## config.mk

```make
export PLATFORM = asap7
export DESIGN_NAME = decoding_parser
export DESIGN_NICKNAME = d
export VERILOG_FILES = /design/src/rtl/decoding_parser.sv
export SDC_FILE = /design/constraint.sdc
export NUM_CORES = 1
export LEC_CHECK = 0
export BUFFER_PORTS_ARGS = -buffer_cell BUFx2_ASAP7_75t_R
export CORE_MARGIN = 2
export CORE_UTILIZATION = 50
export CORNER = BC
export DETAILED_ROUTE_END_ITERATION = 7
export PLACE_DENSITY_LB_ADDON = 0.15
export SLEW_MARGIN = 20
export SYNTH_ARGS = -nofsm -noshare
export SYNTH_HDL_FRONTEND = slang
export SYNTH_SLANG_ARGS = --single-unit
```

## constraint.sdc

```tcl
# times in ps, capacitances in fF
create_clock -name clk -period 230 [get_ports clk]
set_input_delay 46 -clock clk [delete_from_list [all_inputs] [get_ports clk]]
set_output_delay 46 -clock clk [all_outputs]
set_load 10 [all_outputs]
```

## src/rtl/decoding_parser.sv

```systemverilog
// Serial unary-length frame decoder feeding a show-ahead length FIFO.
// Rebuilds code lengths from strobe/serial_d runs and flags malformed frames.
module decoding_parser #(
  parameter int MAX_LEN    = 127,
  parameter int FIFO_DEPTH = 2
) (
  input  logic       clk,
  input  logic       rst,
  input  logic       serial_d,
  input  logic       strobe,
  input  logic       dict_err,
  output logic [6:0] len_out,
  output logic       len_valid,
  input  logic       len_ready,
  output logic       frame_err,
  output logic       fifo_drop,
  output logic       busy
);

  localparam int AW = $clog2(FIFO_DEPTH);
  localparam logic [6:0] MAXL = 7'(MAX_LEN);
  localparam logic [AW:0] FULL_CNT = (AW+1)'(FIFO_DEPTH);

  localparam logic [1:0] IDLE  = 2'd0;
  localparam logic [1:0] RUN   = 2'd1;
  localparam logic [1:0] DRAIN = 2'd2;

  logic [1:0]    state, state_n;
  logic [6:0]    cnt, cnt_n;
  logic          dict_q, dict_rise;
  logic          push_n, push_q;
  logic [6:0]    pval_n, pval_q;
  logic          err_n;

  logic [6:0]    mem [FIFO_DEPTH];
  logic [AW-1:0] wr_ptr, rd_ptr;
  logic [AW:0]   count;
  logic          full, pop, wr_en;

  assign dict_rise = dict_err & ~dict_q;

  always_comb begin
    state_n = state;
    cnt_n   = cnt;
    push_n  = 1'b0;
    pval_n  = cnt;
    err_n   = 1'b0;
    if (dict_rise) begin
      // Dictionary abort wins over any bit seen in the same cycle
      push_n  = 1'b1;
      pval_n  = '0;
      err_n   = (state == RUN);
      state_n = IDLE;
      cnt_n   = '0;
    end else if (dict_err) begin
      state_n = IDLE;
      cnt_n   = '0;
    end else begin
      case (state)
        IDLE: begin
          if (strobe && serial_d) begin
            state_n = RUN;
            cnt_n   = 7'd1;
          end else if (strobe) begin
            err_n = 1'b1;
          end
        end
        RUN: begin
          unique case (1'b1)
            !strobe: begin
              err_n   = 1'b1;
              state_n = IDLE;
              cnt_n   = '0;
            end
            strobe && !serial_d: begin
              push_n  = 1'b1;
              pval_n  = cnt;
              state_n = IDLE;
              cnt_n   = '0;
            end
            strobe && serial_d && (cnt == MAXL): begin
              err_n   = 1'b1;
              state_n = DRAIN;
            end
            default: cnt_n = cnt + 7'd1;
          endcase
        end
        DRAIN: begin
          if (!strobe || !serial_d) begin
            state_n = IDLE;
            cnt_n   = '0;
          end
        end
        default: begin
          state_n = IDLE;
          cnt_n   = '0;
        end
      endcase
    end
  end

  assign len_valid = (count != '0);
  assign full      = (count == FULL_CNT);
  assign pop       = len_valid & len_ready;
  // A full FIFO still accepts a push when the head leaves this cycle
  assign wr_en     = push_q & (~full | pop);
  assign len_out   = len_valid ? mem[rd_ptr] : '0;

  always_ff @(posedge clk) begin
    if (wr_en) mem[wr_ptr] <= pval_q;
  end

  always_ff @(posedge clk) begin
    if (rst) begin
      state     <= IDLE;
      cnt       <= '0;
      dict_q    <= 1'b0;
      push_q    <= 1'b0;
      pval_q    <= '0;
      frame_err <= 1'b0;
      fifo_drop <= 1'b0;
      busy      <= 1'b0;
      wr_ptr    <= '0;
      rd_ptr    <= '0;
      count     <= '0;
    end else begin
      state     <= state_n;
      cnt       <= cnt_n;
      dict_q    <= dict_err;
      push_q    <= push_n;
      pval_q    <= pval_n;
      frame_err <= err_n;
      fifo_drop <= push_q & full & ~pop;
      busy      <= (state_n != IDLE);
      if (wr_en) wr_ptr <= wr_ptr + AW'(1);
      if (pop)   rd_ptr <= rd_ptr + AW'(1);
      case ({wr_en, pop})
        2'b10:   count <= count + (AW+1)'(1);
        2'b01:   count <= count - (AW+1)'(1);
        default: count <= count;
      endcase
    end
  end

endmodule

```

* Word-level counts from Yosys, hierarchy flattened
Memory sizes are Yosys's and may differ from the RTL's. A register that Yosys moved wholly into a read port is not among the register bits. Cells that the tools add are included. W data, S select, Z words.
Word-level totals: output and inout bits 11, memories kept 1, logic and storage cells 76, bits of input ports 6, bits in registers 25, bits in writable memories 14
Memory list:
- mem | words 2, width 7, read ports 1, clocked after Yosys merged registers in 1, write ports 1, line 35 | logic [6:0] mem [FIFO_DEPTH];
Cells by class: bitwise gates (word level) 9, reduce and logical (&&, ||, !) cells 15, add/subtract/negate cells 5, equality and inequality tests 9, mux-type cells 26
Operators with widths (number):
- $mux W7 | 3
- $pmux W7 S3 | 1
- $pmux W7 S2 | 1
- $mux W1 | 13
- $mux W2 | 4
- $pmux W2 S2 | 2
- $add A7 B1 Y7 const B | 1
- $eq A7 B7 Y1 const B | 1
- $eq A2 B2 Y1 const B | 3
- $ne A2 B2 Y1 const B | 3
- $pmux W2 S3 | 1
- $reduce_bool A2 Y1 | 3
- $reduce_or A2 Y1 | 3
- $and A1 B1 Y1 | 5
- $eq A2 B1 Y1 const B | 2
- $logic_and A1 B1 Y1 | 3
- $not A1 Y1 | 3
- $reduce_and A3 Y1 | 1
- $reduce_or A3 Y1 | 1
- $add A1 B1 Y1 const B | 2
- $add A2 B1 Y2 const B | 1
- $logic_not A1 Y1 | 2
- $logic_not A2 Y1 | 1
- $pmux W1 S2 | 1
- 3 further kinds | 3

* Depth between registers and ports, before layout
Gate-level depths: netlist of the first run.
depth after elaboration 8, depth in mapped cells 6, depth with buffers taken out 4

* Least setup slack after synthesis of the first run
Ideal clock, no wire load.
path kind flip-flop to output port, start register count[0], end output port len_out[0], data required time 184.0 ps, path buffers 2, stages on the path, launching flop included 5, arrival time 145.0 ps, slack 39.0 ps, path through DFFHQNx1 > BUFx2 > NAND2x1 > BUFx2 > OA211x2
Between the ends: word-level cells in the longest chain between the ends 2
RTL lines:
- from (decl) | line 37 | logic [AW:0] count;
- from (signal assigned) | line 138 | 2'b10: count <= count + (AW+1)'(1);
- from (signal assigned) | line 139 | 2'b01: count <= count - (AW+1)'(1);
- from (signal assigned) | line 140 | default: count <= count;
- $reduce_bool A2 Y1 | line 102 | assign len_valid = (count != '0);
- net len_valid | line 13 | output logic len_valid,
- $mux W7 | line 107 | assign len_out = len_valid ? mem[rd_ptr] : '0;
- to (decl) | line 12 | output logic [6:0] len_out,
The timed path passes the listed nets, and every way through them passes these cells.

* Final worst setup path of the first run
start register count[1], end output port len_out[4]
Between the ends: word-level cells in the longest chain between the ends 2
RTL lines (line):
- $reduce_bool A2 Y1 | 102
- $mux W7 | 107
No other way between the ends.

==> results of run 1 <==
cells by family (layout without fill, tap and decap cells):
group | after synthesis | count (layout) | synth area share [%]
and+or+nand+nor | 76 | 76 | 25.6
AOI/OAI and AO/OA | 50 | 50 | 22.2
buffers and inverters | 44 | 56 | 9.32
DFF | 40 | 40 | 42.4
xor gates and xnor gates | 1 | 1 | 0.582
repair_timing:
action,4_1_cts,5_1_grt
endpoints found under the hold margin,0,0
resized for setup,2,1
endpoints found under the setup margin,7,7
metal layers:
layer | global-route usage, % | vias to the layer above | share of wire [%]
M1 | - | 731 | -
M2 | 8.65 | 915 | 40
M3 | 7.94 | 85 | 49
M4 | 1.46 | 19 | 7.6
M5 | 1.81 | 0 | 3.6
M6 | 0 | 0 | 0
M7 | 0 | - | 0
path summary, 6_finish.rpt:
kind | start | to | cells past startpoint
hold reg to reg | mem[0][5] | mem[0][5] | 1
setup reg to reg | cnt[1] | cnt[2] | 4
hold / removal | dict_err | dict_q | 2
setup / recovery | count[1] | len_out[4] | 3
power breakdown:
part | leakage (nW) | switching [mW] | internal [mW]
clock | 0.902 | 0.0881 | 0.117
sequential | 6.46 | 0.0173 | 0.305
combinational | 10.8 | 0.0502 | 0.0451
metrics by stage:
stage | hold slack [ps] | setup WS [ps] | cell area [um2] | std cells
final | 23.8 | 7.10 | 30.4 | 275
after global routing | 21.7 | 0.778 | 30.4 | 275
after CTS | 23.0 | 0.0105 | 30.4 | 275
after detailed placement | 37.7 | 32.3 | 29.3 | 268
after global placement | 37.4 | 35.0 | 29.3 | 268
after floorplan | 36.5 | 39.0 | 27.5 | 211
final cells by class:
cell class	count	area share (%)
clock buffer	7	3.41
inverter	29	4.17
multi-input combinational	127	44.0
sequential	40	38.5
tap	52	4.99
timing repair buffer	20	4.99
sequential cells by signal, indices dropped and copies added, names as in the netlist, named ones only:
name and cells:
fifo_drop 1, cnt 7, frame_err 1, push_q 1, count 2, dict_q 1, state 2, rd_ptr 1
busy 1, wr_ptr 1, pval_q 7, mem 14
layout by cell type (no fill, tap or decap), drive strengths merged:
| master | Yosys | final |
|---|---|---|
| AO21 | 6 | 6 |
| OA21 | 13 | 13 |
| OR3 | 3 | 3 |
| AOI21 | 8 | 8 |
| OR2 | 2 | 2 |
| AND4 | 5 | 5 |
| AO221 | 2 | 2 |
| AO32 | 2 | 2 |
| AOI211 | 3 | 3 |
| AOI22 | 1 | 1 |
| OR4 | 4 | 4 |
| OA211 | 12 | 12 |
| NAND2 | 20 | 20 |
| DFFHQN | 40 | 40 |
| XNOR2 | 1 | 1 |
| AND2 | 15 | 15 |
| INV | 29 | 29 |
| OR5 | 3 | 3 |
| BUF | 15 | 27 |
| AND3 | 9 | 9 |
| AND5 | 1 | 1 |
| AO211 | 3 | 3 |
| NOR2 | 13 | 13 |
| NOR3 | 1 | 1 |
==> flow_summary.html, run 1 <==
<table>
<tr><th>Metric</th><th>Value</th></tr>
<tr><th colspan="2">Outcome</th></tr>
<tr><td>Run status</td><td>finished, final reports clean</td></tr>
<tr><th colspan="2">Global routing</th></tr>
<tr><td>Global-route wire length before repair</td><td>718 um</td></tr>
<tr><td>Pin count of the biggest net entering global routing</td><td>15</td></tr>
<tr><td>Vias in the first global route</td><td>1668</td></tr>
<tr><td>Remaining Overflow, GRT</td><td>0</td></tr>
<tr><td>Total GRT Usage</td><td>4.08%</td></tr>
<tr><th colspan="2">CTS</th></tr>
<tr><td>Clock latency reported for the late side of the worst-skew pair</td><td>40 ps</td></tr>
<tr><td>Post-CTS repair timing setup buffer count</td><td>0</td></tr>
<tr><td>Num Clock Sinks</td><td>40</td></tr>
<tr><td>Maximum buffer depth of the clock tree</td><td>2</td></tr>
<tr><td>TritonCTS clock tree</td><td>built</td></tr>
<tr><td>CTS root buffer</td><td>BUFx2_ASAP7_75t_R</td></tr>
<tr><td>H-tree lvl count</td><td>2</td></tr>
<tr><td>Num CTS Buffers</td><td>5</td></tr>
<tr><td>Total of hold buffers inserted after clock tree synthesis</td><td>0</td></tr>
<tr><td>Clk slew on worst S/H paths</td><td>27 ps</td></tr>
<tr><th colspan="2">Setup path</th></tr>
<tr><td>Crit Path Max Fanout</td><td>11</td></tr>
<tr><td>Critical path data required time</td><td>184 ps</td></tr>
<tr><td>Bufs and invs on worst path</td><td>1</td></tr>
<tr><td>Top cell family by delay on the critical path</td><td>flip-flops</td></tr>
<tr><td>Critical path launch point type</td><td>flop</td></tr>
<tr><td>CP endpoint kind</td><td>primary output</td></tr>
<tr><td>Class of the most critical setup path</td><td>reg -&gt; out</td></tr>
<tr><td>Internal reg-to-reg setup slack</td><td>40 ps</td></tr>
<tr><td>Cell at the slowest stage of the critical path</td><td>DFFHQNx2_ASAP7_75t_R</td></tr>
<tr><td>Largest stage delay, worst path</td><td>58 ps</td></tr>
<tr><td>Worst EP arrival</td><td>roughly 180 ps</td></tr>
<tr><td>Cell-by-cell listing of the critical path</td><td>NAND2x2 &gt; OA211x2 &gt; BUFx2</td></tr>
<tr><th colspan="2">Floorplanning</th></tr>
<tr><td># IOs</td><td>17</td></tr>
<tr><td>Chip height</td><td>11.4 um</td></tr>
<tr><td>Cell Rows</td><td>26</td></tr>
<tr><td>Total die area</td><td>130 um2</td></tr>
<tr><td>Initial core utilization</td><td>53.4%</td></tr>
<tr><td>Die boundary width</td><td>11.4 um</td></tr>
<tr><td>Area of the placeable core</td><td>a little over 50 um2</td></tr>
<tr><th colspan="2">Power and ir drop</th></tr>
<tr><td>Lkg Pwr</td><td>18.2 nW</td></tr>
<tr><td>Power density cells</td><td>20500 nW/um2</td></tr>
<tr><td>Total design power</td><td>0.622 mW</td></tr>
<tr><td>Max rail drop VDD</td><td>approximately 0.0047 V</td></tr>
<tr><th colspan="2">Synthesis</th></tr>
<tr><td>Synth Warn #</td><td>1</td></tr>
<tr><td>Sequential cell area fraction in the yosys report</td><td>a little over two fifths</td></tr>
<tr><td>Most common cell in the synthesized netlist</td><td>DFFHQNx1_ASAP7_75t_R</td></tr>
<tr><td>Total of flip-flops plus latches after synthesis</td><td>40</td></tr>
<tr><td>Synthesized netlist cell count</td><td>211</td></tr>
<tr><td>Leading post-synthesis cells by cell area</td><td>DFFHQNx1_ASAP7_75t_R, NAND2x1_ASAP7_75t_R, OA211x2_ASAP7_75t_R, OA21x2_ASAP7_75t_R, AND2x2_ASAP7_75t_R</td></tr>
<tr><td>Top cells by count, synth</td><td>DFFHQNx1_ASAP7_75t_R, INVx1_ASAP7_75t_R, NAND2x1_ASAP7_75t_R</td></tr>
<tr><td>Mean post-synth cell area</td><td>0.131 um2</td></tr>
<tr><td>Post-Syn Nets</td><td>217</td></tr>
<tr><td>Cell accounting for the most synthesized area</td><td>DFFHQNx1_ASAP7_75t_R</td></tr>
<tr><td>Number of unique standard cell types used by synthesis</td><td>30</td></tr>
<tr><td>Cell area after synthesis</td><td>27.5 um2</td></tr>
<tr><td>Share of the synthesized area in the top cell type</td><td>between 40 and 50%</td></tr>
<tr><td>Most common flop cell mapped by yosys</td><td>DFFHQNx1_ASAP7_75t_R</td></tr>
<tr><td>Post-synthesis async set-or-reset flop share</td><td>0%</td></tr>
<tr><th colspan="2">Layout</th></tr>
<tr><td>Final net count</td><td>229</td></tr>
<tr><td>Synthesis-to-finish area growth</td><td>10.4%</td></tr>
<tr><td>Share of the core filled with cells</td><td>about three fifths</td></tr>
<tr><td>Antenna Cells</td><td>0</td></tr>
<tr><td>Filler Cell Count</td><td>266</td></tr>
<tr><td>Footprint of the multi-input gates</td><td>13.4 um2</td></tr>
<tr><td>Sequential standard cell area</td><td>approximately 12 um2</td></tr>
<tr><td>Layout cell share with drive strength beyond 1</td><td>36.3%</td></tr>
<tr><th colspan="2">Drt</th></tr>
<tr><td>Ratio of routed vias to standard cells</td><td>6.36</td></tr>
<tr><td>DR WL M3</td><td>206 um</td></tr>
<tr><td>Routed length per instance</td><td>1.53 um</td></tr>
<tr><td>Remaining number of nets flagged by the antenna check after routing</td><td>0</td></tr>
<tr><td>Drt first pass iters</td><td>4</td></tr>
<tr><td>Vias</td><td>~1800</td></tr>
<tr><td># DRC</td><td>0</td></tr>
<tr><td>Routed wire length on M4</td><td>roughly 32 um</td></tr>
<tr><td>Final Routed Wirelength</td><td>roughly 420 um</td></tr>
<tr><td>Number of design-rule violations left by the first detailed-router iteration</td><td>28</td></tr>
<tr><td>WL M2</td><td>around 170 um</td></tr>
<tr><th colspan="2">Place</th></tr>
<tr><td>Detailed placement HPWL</td><td>328 um</td></tr>
<tr><td>Global placer's final weighted congestion</td><td>0.551</td></tr>
<tr><td>Total of buffers placed on input and output ports</td><td>16</td></tr>
<tr><th colspan="2">Timing</th></tr>
<tr><td>Fin Setup TNS</td><td>0 ps</td></tr>
<tr><td>Setup violation total in the final timing report</td><td>0</td></tr>
<tr><td>Post-layout minimum cycle time</td><td>223 ps</td></tr>
<tr><td>Crit share post-route</td><td>96.9%</td></tr>
<tr><td>Headroom to the max-slew limit</td><td>80.6%</td></tr>
<tr><td>Maximum clock skew at final layout</td><td>3.68 ps</td></tr>
<tr><td>Worst-margin pin slew</td><td>62.1 ps</td></tr>
<tr><td>Maximum operating frequency</td><td>4490 MHz</td></tr>
<tr><td>RSZ-0062 raised after global routing</td><td>no</td></tr>
<tr><td>Hold violation total from the final report</td><td>0</td></tr>
<tr><td>Max-slew violation total from the final report</td><td>0</td></tr>
<tr><th colspan="2">Min path</th></tr>
<tr><td>Hold/Removal Path Class</td><td>in -&gt; reg</td></tr>
<tr><th colspan="2">Job</th></tr>
<tr><td>Max-capacitance violation count</td><td>0</td></tr>
</table>
Note: power is estimated with default switching activity, not from simulation.
==> inputs of run 2 (changes only) <==
Settings changed: HOLD_SLACK_MARGIN from default to 5.0.
Clock period 230 ps to 189 ps, I/O delays scaled along.
==> run 2 against run 1 <==
  * The flow now finishes with violations (setup timing)
  * Clock power is 9% higher
  * Clock skew is 0.16 ps lower
  * Flip-flop and latch count stayed put
  * Die area stayed put
  * Global-route usage hardly changed
  * Register-to-register slack worse by 28 ps
  * Via count is 4.8% higher
  * Wire length is 3.1% higher
  * Setup slack worse by 11 ps
  * Critical path type unchanged
  * Critical endpoint unchanged
==> flow_summary.html, run 2 (synthesis results as in run 1) <==
<table>
<tr><th>Metric</th><th>Value</th></tr>
<tr><th colspan="2">Timing</th></tr>
<tr><td>Maximum clock skew at final layout</td><td>3.52 ps</td></tr>
<tr><td>Max-slew violation total from the final report</td><td>0</td></tr>
<tr><td>Maximum operating frequency</td><td>5180 MHz</td></tr>
<tr><td>Worst-margin pin slew</td><td>60.1 ps</td></tr>
<tr><td>Post-layout minimum cycle time</td><td>193 ps</td></tr>
<tr><td>Hold violation total from the final report</td><td>0</td></tr>
<tr><td>RSZ-0062 raised after global routing</td><td>yes</td></tr>
<tr><td>Fin Setup TNS</td><td>-21.8 ps</td></tr>
<tr><td>Crit share post-route</td><td>102%</td></tr>
<tr><td>Setup violation total in the final timing report</td><td>7</td></tr>
<tr><td>Worst-case setup margin in the final layout</td><td>-3.87 ps</td></tr>
<tr><td>Headroom to the max-slew limit</td><td>81.2%</td></tr>
<tr><th colspan="2">Setup path</th></tr>
<tr><td>Cell at the slowest stage of the critical path</td><td>DFFHQNx1_ASAP7_75t_R</td></tr>
<tr><td>Bufs and invs on worst path</td><td>2</td></tr>
<tr><td>Dominant cell type by count on the critical path</td><td>BUFx6f_ASAP7_75t_R</td></tr>
<tr><td>Worst EP arrival</td><td>155 ps</td></tr>
<tr><td>Launching point of the worst reg2reg path</td><td>cnt[3]</td></tr>
<tr><td>Largest stage delay, worst path</td><td>46 ps</td></tr>
<tr><td>Internal reg-to-reg setup slack</td><td>12 ps</td></tr>
<tr><td>End point of the critical path</td><td>len_out[4]</td></tr>
<tr><td>Number of cells on the worst reg-to-reg path</td><td>4</td></tr>
<tr><td>Critical path launch point type</td><td>flop</td></tr>
<tr><td>Class of the most critical setup path</td><td>reg -&gt; out</td></tr>
<tr><td>CP endpoint kind</td><td>primary output</td></tr>
<tr><td>Endpoint of the worst-slack reg-to-reg timing path</td><td>cnt[4]</td></tr>
<tr><td>Path length in cells of the critical path</td><td>4</td></tr>
<tr><td>Critical path data required time</td><td>151 ps</td></tr>
<tr><td>Top cell family by delay on the critical path</td><td>flip-flops</td></tr>
<tr><td>Crit Path Max Fanout</td><td>7</td></tr>
<tr><td>Cell-by-cell listing of the critical path</td><td>BUFx6f &gt; NAND2x1 &gt; OA211x2 &gt; BUFx6f</td></tr>
<tr><th colspan="2">CTS</th></tr>
<tr><td>Maximum buffer depth of the clock tree</td><td>2</td></tr>
<tr><td>CTS root buffer</td><td>BUFx2_ASAP7_75t_R</td></tr>
<tr><td>Clock latency reported for the late side of the worst-skew pair</td><td>roughly 39 ps</td></tr>
<tr><td>TritonCTS clock tree</td><td>built</td></tr>
<tr><td>Num CTS Buffers</td><td>5</td></tr>
<tr><td>Clk slew on worst S/H paths</td><td>25 ps</td></tr>
<tr><td>Num Clock Sinks</td><td>40</td></tr>
<tr><td>H-tree lvl count</td><td>2</td></tr>
<tr><th colspan="2">Floorplanning</th></tr>
<tr><td>Die boundary width</td><td>around 11 um</td></tr>
<tr><td>Chip height</td><td>11.4 um</td></tr>
<tr><td>Area of the placeable core</td><td>51.6 um2</td></tr>
<tr><td># IOs</td><td>17</td></tr>
<tr><td>Total die area</td><td>130 um2</td></tr>
<tr><td>Cell Rows</td><td>26</td></tr>
<tr><td>Initial core utilization</td><td>approximately 53%</td></tr>
<tr><th colspan="2">Outcome</th></tr>
<tr><td>Run status</td><td>finished, violations left</td></tr>
<tr><td>Violated checks</td><td>setup timing</td></tr>
<tr><th colspan="2">Global routing</th></tr>
<tr><td>Vias in the first global route</td><td>1678</td></tr>
<tr><td>Pin count of the biggest net entering global routing</td><td>15</td></tr>
<tr><td>Global-route wire length before repair</td><td>733 um</td></tr>
<tr><td>Total GRT Usage</td><td>4.13%</td></tr>
<tr><td>Remaining Overflow, GRT</td><td>0</td></tr>
<tr><th colspan="2">Layout</th></tr>
<tr><td>Final standard cell count with taps included and fillers excluded</td><td>288</td></tr>
<tr><td>Antenna Cells</td><td>0</td></tr>
<tr><td>Synthesis-to-finish area growth</td><td>15.8%</td></tr>
<tr><td>Largest registers</td><td>mem (14), cnt (7), pval_q (7)</td></tr>
<tr><td>Flip-flop count of the largest register after layout</td><td>14</td></tr>
<tr><td>Post-route design area</td><td>31.9 um2</td></tr>
<tr><td>Register with the highest flop count</td><td>mem</td></tr>
<tr><td>Share of the core filled with cells</td><td>61.8%</td></tr>
<tr><td>Filler Cell Count</td><td>272</td></tr>
<tr><td>Final net count</td><td>241</td></tr>
<tr><td>Footprint of the multi-input gates</td><td>13.4 um2</td></tr>
<tr><td>Most frequent cells in the layout</td><td>DFFHQNx1_ASAP7_75t_R, INVx1_ASAP7_75t_R, NAND2x1_ASAP7_75t_R, AND2x2_ASAP7_75t_R, BUFx2_ASAP7_75t_R</td></tr>
<tr><td>Layout cell share with drive strength beyond 1</td><td>39.0%</td></tr>
<tr><td>Most common cell after layout, fill and taps aside</td><td>DFFHQNx1_ASAP7_75t_R</td></tr>
<tr><td>Sequential standard cell area</td><td>11.7 um2</td></tr>
<tr><th colspan="2">Power and ir drop</th></tr>
<tr><td>Fraction of power spent switching nets</td><td>25.4%</td></tr>
<tr><td>Power density cells</td><td>23300 nW/um2</td></tr>
<tr><td>Pint</td><td>0.553 mW</td></tr>
<tr><td>Total design power</td><td>~0.74 mW</td></tr>
<tr><td>Combinational Power Share</td><td>between 10% and 20%</td></tr>
<tr><td>Fraction of power consumed by the clock network</td><td>30.2%</td></tr>
<tr><td>Max rail drop VDD</td><td>about 0.0044 V</td></tr>
<tr><td>Switch Pwr</td><td>0.189 mW</td></tr>
<tr><td>Share of total power in sequential cells</td><td>between 50% and 60%</td></tr>
<tr><td>Lkg Pwr</td><td>20.4 nW</td></tr>
<tr><th colspan="2">Drt</th></tr>
<tr><td># DRC</td><td>0</td></tr>
<tr><td>Number of design-rule violations left by the first detailed-router iteration</td><td>68</td></tr>
<tr><td>Vias</td><td>approximately 1800</td></tr>
<tr><td>Routed length per instance</td><td>1.51 um</td></tr>
<tr><td>Remaining number of nets flagged by the antenna check after routing</td><td>0</td></tr>
<tr><td>Ratio of routed vias to standard cells</td><td>6.37</td></tr>
<tr><td>Final Routed Wirelength</td><td>between 400 and 500 um</td></tr>
<tr><td>Drt first pass iters</td><td>2</td></tr>
<tr><th colspan="2">Job</th></tr>
<tr><td>Max-capacitance violation count</td><td>0</td></tr>
<tr><th colspan="2">Place</th></tr>
<tr><td>Global placer's final weighted congestion</td><td>roughly 0.57</td></tr>
<tr><td>Detailed placement HPWL</td><td>342 um</td></tr>
<tr><td># placed instances</td><td>278</td></tr>
<tr><td>Total of buffers placed on input and output ports</td><td>16</td></tr>
<tr><td>Post-place instance area</td><td>30.2 um2</td></tr>
<tr><th colspan="2">Min path</th></tr>
<tr><td>Hold/Removal Path Class</td><td>in -&gt; reg</td></tr>
</table>
run 2: cell count changes in the layout (fill, tap and decap cells not counted), sizes merged:
| cell | delta |
|---|---|
| BUF | +13 |
run 2: worst reg2reg max path, stage delays in order, from the launching register on:
cell,delay (ps)
DFFHQNx1_ASAP7_75t_R,51
OR4x2_ASAP7_75t_R,37
OR4x1_ASAP7_75t_R,27
AOI211x1_ASAP7_75t_R,26
AO221x2_ASAP7_75t_R,31
run 2: stage by stage:
step / setup slack [ps] / hold slack, ps
floorplan: 6.19 / 36.5
detailed placement: 6.97 / 37.7
finish: -3.87 / 17.6
global route: -10.4 / 15.5
global placement: 9.03 / 37.2
CTS: -5.75 / 16.4
run 2: repair_timing:
| action | CTS | global route |
|---|---|---|
| gates cloned | 1 | 0 |
| hold buffers | 0 | 0 |
| setup buffers | 1 | 0 |
| gates resized for setup | 24 | 0 |
| pin swaps | 9 | 0 |
| setup endpoints to repair | 7 | 7 |
run 2: layer usage:
metal	routed length [um]	share of wire (%)	GRT usage (%)
M7	0	0	0
M6	0	0	0
M5	9	2.1	1.47
M4	27	6.2	1.25
M3	226	52	8.78
M2	171	39	8.40
run 2: worst min-delay path by stage:
stage / start / end / cells after the start
4_1_cts: dict_err / dict_q / 2
3_5_place_dp: mem[0][6] / mem[0][6] / 1
6_report: dict_err / dict_q / 2
5_1_grt: dict_err / dict_q / 2
2_1_floorplan: mem[0][0] / mem[0][0] / 1
3_3_place_gp: mem[0][4] / mem[0][4] / 1
run 2: area by class of cell:
cell class	count	share of cell area, %
clock buffer	8	2.97
timing repair buffer	32	9.79
multi-input combinational	127	41.9
inverter	29	3.98
tap	52	4.76
sequential	40	36.6
run 2: power by group through the flow:
| stage | clock network [mW] | registers [mW] | logic (mW) |
|---|---|---|---|
| floorplan | 0 | 0.401 | 0.104 |
| global placement | 0 | 0.403 | 0.118 |
| detailed placement | 0 | 0.403 | 0.121 |
| CTS | 0.227 | 0.391 | 0.128 |
| global route | 0.237 | 0.392 | 0.133 |
| finish | 0.224 | 0.390 | 0.128 |
==> inputs of run 3 (changes only) <==
Settings changed: CORE_UTILIZATION 50 to 51.
==> run 3 against run 2 <==
  * The run still ends with setup timing unresolved
  * Power barely moved
  * Clock skew fell by 0.35 ps
  * Design area rose by 0.27%
  * Flip-flop and latch count did not move
==> flow_summary.html, run 3 (synthesis results as in run 1) <==
<table>
<tr><th>Metric</th><th>Value</th></tr>
<tr><th colspan="2">Drt</th></tr>
<tr><td># DRC</td><td>0</td></tr>
<tr><td>Number of design-rule violations left by the first detailed-router iteration</td><td>58</td></tr>
<tr><td>Ratio of routed vias to standard cells</td><td>6.14</td></tr>
<tr><td>Drt first pass iters</td><td>3</td></tr>
<tr><td>Vias</td><td>1775</td></tr>
<tr><td>DR WL M3</td><td>about 230 um</td></tr>
<tr><td>Routed length per instance</td><td>roughly 1.5 um</td></tr>
<tr><td>Final Routed Wirelength</td><td>roughly 430 um</td></tr>
<tr><td>Remaining number of nets flagged by the antenna check after routing</td><td>0</td></tr>
<tr><td>Routed wire length on M4</td><td>31 um</td></tr>
<tr><td>WL M2</td><td>162 um</td></tr>
<tr><th colspan="2">Floorplanning</th></tr>
<tr><td>Total die area</td><td>roughly 130 um2</td></tr>
<tr><td># IOs</td><td>17</td></tr>
<tr><td>Area of the placeable core</td><td>51.2 um2</td></tr>
<tr><td>Initial core utilization</td><td>53.8%</td></tr>
<tr><td>Chip height</td><td>11.3 um</td></tr>
<tr><td>Die boundary width</td><td>roughly 11 um</td></tr>
<tr><td>Cell Rows</td><td>26</td></tr>
<tr><th colspan="2">Timing</th></tr>
<tr><td>Worst-case setup margin in the final layout</td><td>-3.29 ps</td></tr>
<tr><td>Maximum operating frequency</td><td>5200 MHz</td></tr>
<tr><td>Maximum clock skew at final layout</td><td>3.16 ps</td></tr>
<tr><td>Worst-margin pin slew</td><td>61.9 ps</td></tr>
<tr><td>Crit share post-route</td><td>102%</td></tr>
<tr><td>Setup violation total in the final timing report</td><td>7</td></tr>
<tr><td>Fin Setup TNS</td><td>-19.0 ps</td></tr>
<tr><td>Post-layout minimum cycle time</td><td>192 ps</td></tr>
<tr><td>Hold violation total from the final report</td><td>0</td></tr>
<tr><td>Headroom to the max-slew limit</td><td>80.6%</td></tr>
<tr><td>RSZ-0062 raised after global routing</td><td>yes</td></tr>
<tr><td>Max-slew violation total from the final report</td><td>0</td></tr>
<tr><th colspan="2">Layout</th></tr>
<tr><td>Synthesis-to-finish area growth</td><td>16.1%</td></tr>
<tr><td>Most frequent cells in the layout</td><td>DFFHQNx1_ASAP7_75t_R, INVx1_ASAP7_75t_R, NAND2x1_ASAP7_75t_R</td></tr>
<tr><td>Register with the highest flop count</td><td>mem</td></tr>
<tr><td>Largest registers</td><td>mem (14), cnt (7), pval_q (7)</td></tr>
<tr><td>Final net count</td><td>242</td></tr>
<tr><td>Most common cell after layout, fill and taps aside</td><td>DFFHQNx1_ASAP7_75t_R</td></tr>
<tr><td>Final standard cell count with taps included and fillers excluded</td><td>around 290</td></tr>
<tr><td>Layout cell share with drive strength beyond 1</td><td>39.2%</td></tr>
<tr><td>Flip-flop count of the largest register after layout</td><td>14</td></tr>
<tr><td>Antenna Cells</td><td>0</td></tr>
<tr><th colspan="2">Outcome</th></tr>
<tr><td>Run status</td><td>finished, violations left</td></tr>
<tr><td>Violated checks</td><td>setup timing</td></tr>
<tr><th colspan="2">Min path</th></tr>
<tr><td>WHS Path Cells</td><td>2</td></tr>
<tr><td>Hold/Removal Path Class</td><td>in -&gt; reg</td></tr>
<tr><th colspan="2">CTS</th></tr>
<tr><td>CTS root buffer</td><td>BUFx2_ASAP7_75t_R</td></tr>
<tr><td>Maximum buffer depth of the clock tree</td><td>2</td></tr>
<tr><td>TritonCTS clock tree</td><td>built</td></tr>
<tr><td>Num Clock Sinks</td><td>40</td></tr>
<tr><td>Num CTS Buffers</td><td>5</td></tr>
<tr><td>H-tree lvl count</td><td>2</td></tr>
<tr><td>Clock latency reported for the late side of the worst-skew pair</td><td>39 ps</td></tr>
<tr><td>Clk slew on worst S/H paths</td><td>27 ps</td></tr>
<tr><th colspan="2">Setup path</th></tr>
<tr><td>Cell-by-cell listing of the critical path</td><td>BUFx6f &gt; NAND2x1 &gt; OA211x2 &gt; BUFx6f</td></tr>
<tr><td>Dominant cell type by count on the critical path</td><td>BUFx6f_ASAP7_75t_R</td></tr>
<tr><td>Cell at the slowest stage of the critical path</td><td>DFFHQNx1_ASAP7_75t_R</td></tr>
<tr><td>Internal reg-to-reg setup slack</td><td>roughly 12 ps</td></tr>
<tr><td>Worst EP arrival</td><td>154 ps</td></tr>
<tr><td>Critical path launch point type</td><td>flop</td></tr>
<tr><td>Bufs and invs on worst path</td><td>2</td></tr>
<tr><td>Largest stage delay, worst path</td><td>45 ps</td></tr>
<tr><td>Crit Path Max Fanout</td><td>7</td></tr>
<tr><td>Path length in cells of the critical path</td><td>4</td></tr>
<tr><td>CP endpoint kind</td><td>primary output</td></tr>
<tr><td>Top cell family by delay on the critical path</td><td>flip-flops</td></tr>
<tr><td>Class of the most critical setup path</td><td>reg -&gt; out</td></tr>
<tr><td>Critical path data required time</td><td>151 ps</td></tr>
<tr><td>Number of cells on the worst reg-to-reg path</td><td>4</td></tr>
<tr><th colspan="2">Place</th></tr>
<tr><td>Total of buffers placed on input and output ports</td><td>16</td></tr>
<tr><td>Global placer's final weighted congestion</td><td>0.563</td></tr>
<tr><td>Worst-case setup slack after placement</td><td>6.11 ps</td></tr>
<tr><td>Detailed placement HPWL</td><td>346 um</td></tr>
<tr><td># placed instances</td><td>278</td></tr>
<tr><th colspan="2">Global routing</th></tr>
<tr><td>Vias in the first global route</td><td>roughly 1700</td></tr>
<tr><td>Global-route wire length before repair</td><td>736 um</td></tr>
<tr><td>Remaining Overflow, GRT</td><td>0</td></tr>
<tr><td>Pin count of the biggest net entering global routing</td><td>15</td></tr>
<tr><td>Total GRT Usage</td><td>4.40%</td></tr>
<tr><th colspan="2">Power and ir drop</th></tr>
<tr><td>Power density cells</td><td>between 20000 and 25000 nW/um2</td></tr>
<tr><td>Lkg Pwr</td><td>20.5 nW</td></tr>
<tr><td>Max rail drop VDD</td><td>approximately 0.0043 V</td></tr>
<tr><td>Total design power</td><td>0.742 mW</td></tr>
<tr><th colspan="2">Job</th></tr>
<tr><td>Max-capacitance violation count</td><td>0</td></tr>
</table>
[run 3: metrics by stage]
step / util (%) / cell area, um2 / hold slack (ps)
floorplan: - / 27.5 / 36.5
global placement: 58.9 / 30.2 / 37.2
detailed placement: 58.9 / 30.2 / 37.6
CTS: 62.5 / 32.0 / 15.4
global route: 62.5 / 32.0 / 14.2
finish: 62.5 / 32.0 / 16.1
[run 3: worst paths after layout]
| check | start | to |
|---|---|---|
| setup / recovery | flop | len_out[1] |
| setup reg to reg | state[1] | cnt[2] |
| hold reg to reg | mem[0][6] | mem[0][6] |
| hold / removal | dict_err | dict_q |
[run 3: cell type report]
type | instances | area (um2)
sequential | 40 | 11.7
clock buffer | 8 | 0.948
multi-input combinational | 127 | 13.4
inverter | 29 | 1.27
fill | 280 | 19.2
tap | 52 | 1.52
timing repair buffer | 33 | 3.21
[run 3: routing by layer]
layer  part of all wire, %  global-route usage (%)
M2                      37                    8.88
M3                      53                    9.31
M4                     7.2                    1.85
M5                     2.5                    1.18
M6                       0                       0
M7                       0                       0
[run 3: power breakdown]
group / internal, mW / switching, mW
logic: 0.0630 / 0.0648
registers: 0.371 / 0.0190
clock network: 0.120 / 0.104
[run 3: worst reg2reg max path: stages, from the launching register on]
cell and delay, ps:
DFFHQNx1_ASAP7_75t_R 60, INVx1_ASAP7_75t_R 23, OR4x1_ASAP7_75t_R 30, AOI211x1_ASAP7_75t_R 26, AO221x2_ASAP7_75t_R 31
[run 3: timing repair]
item,4_1_cts,5_1_grt
resized for setup,24,0
pin swaps,9,1
setup buffers,2,0
hold buffers,0,0
setup endpoints to repair,8,7
cloned,1,0
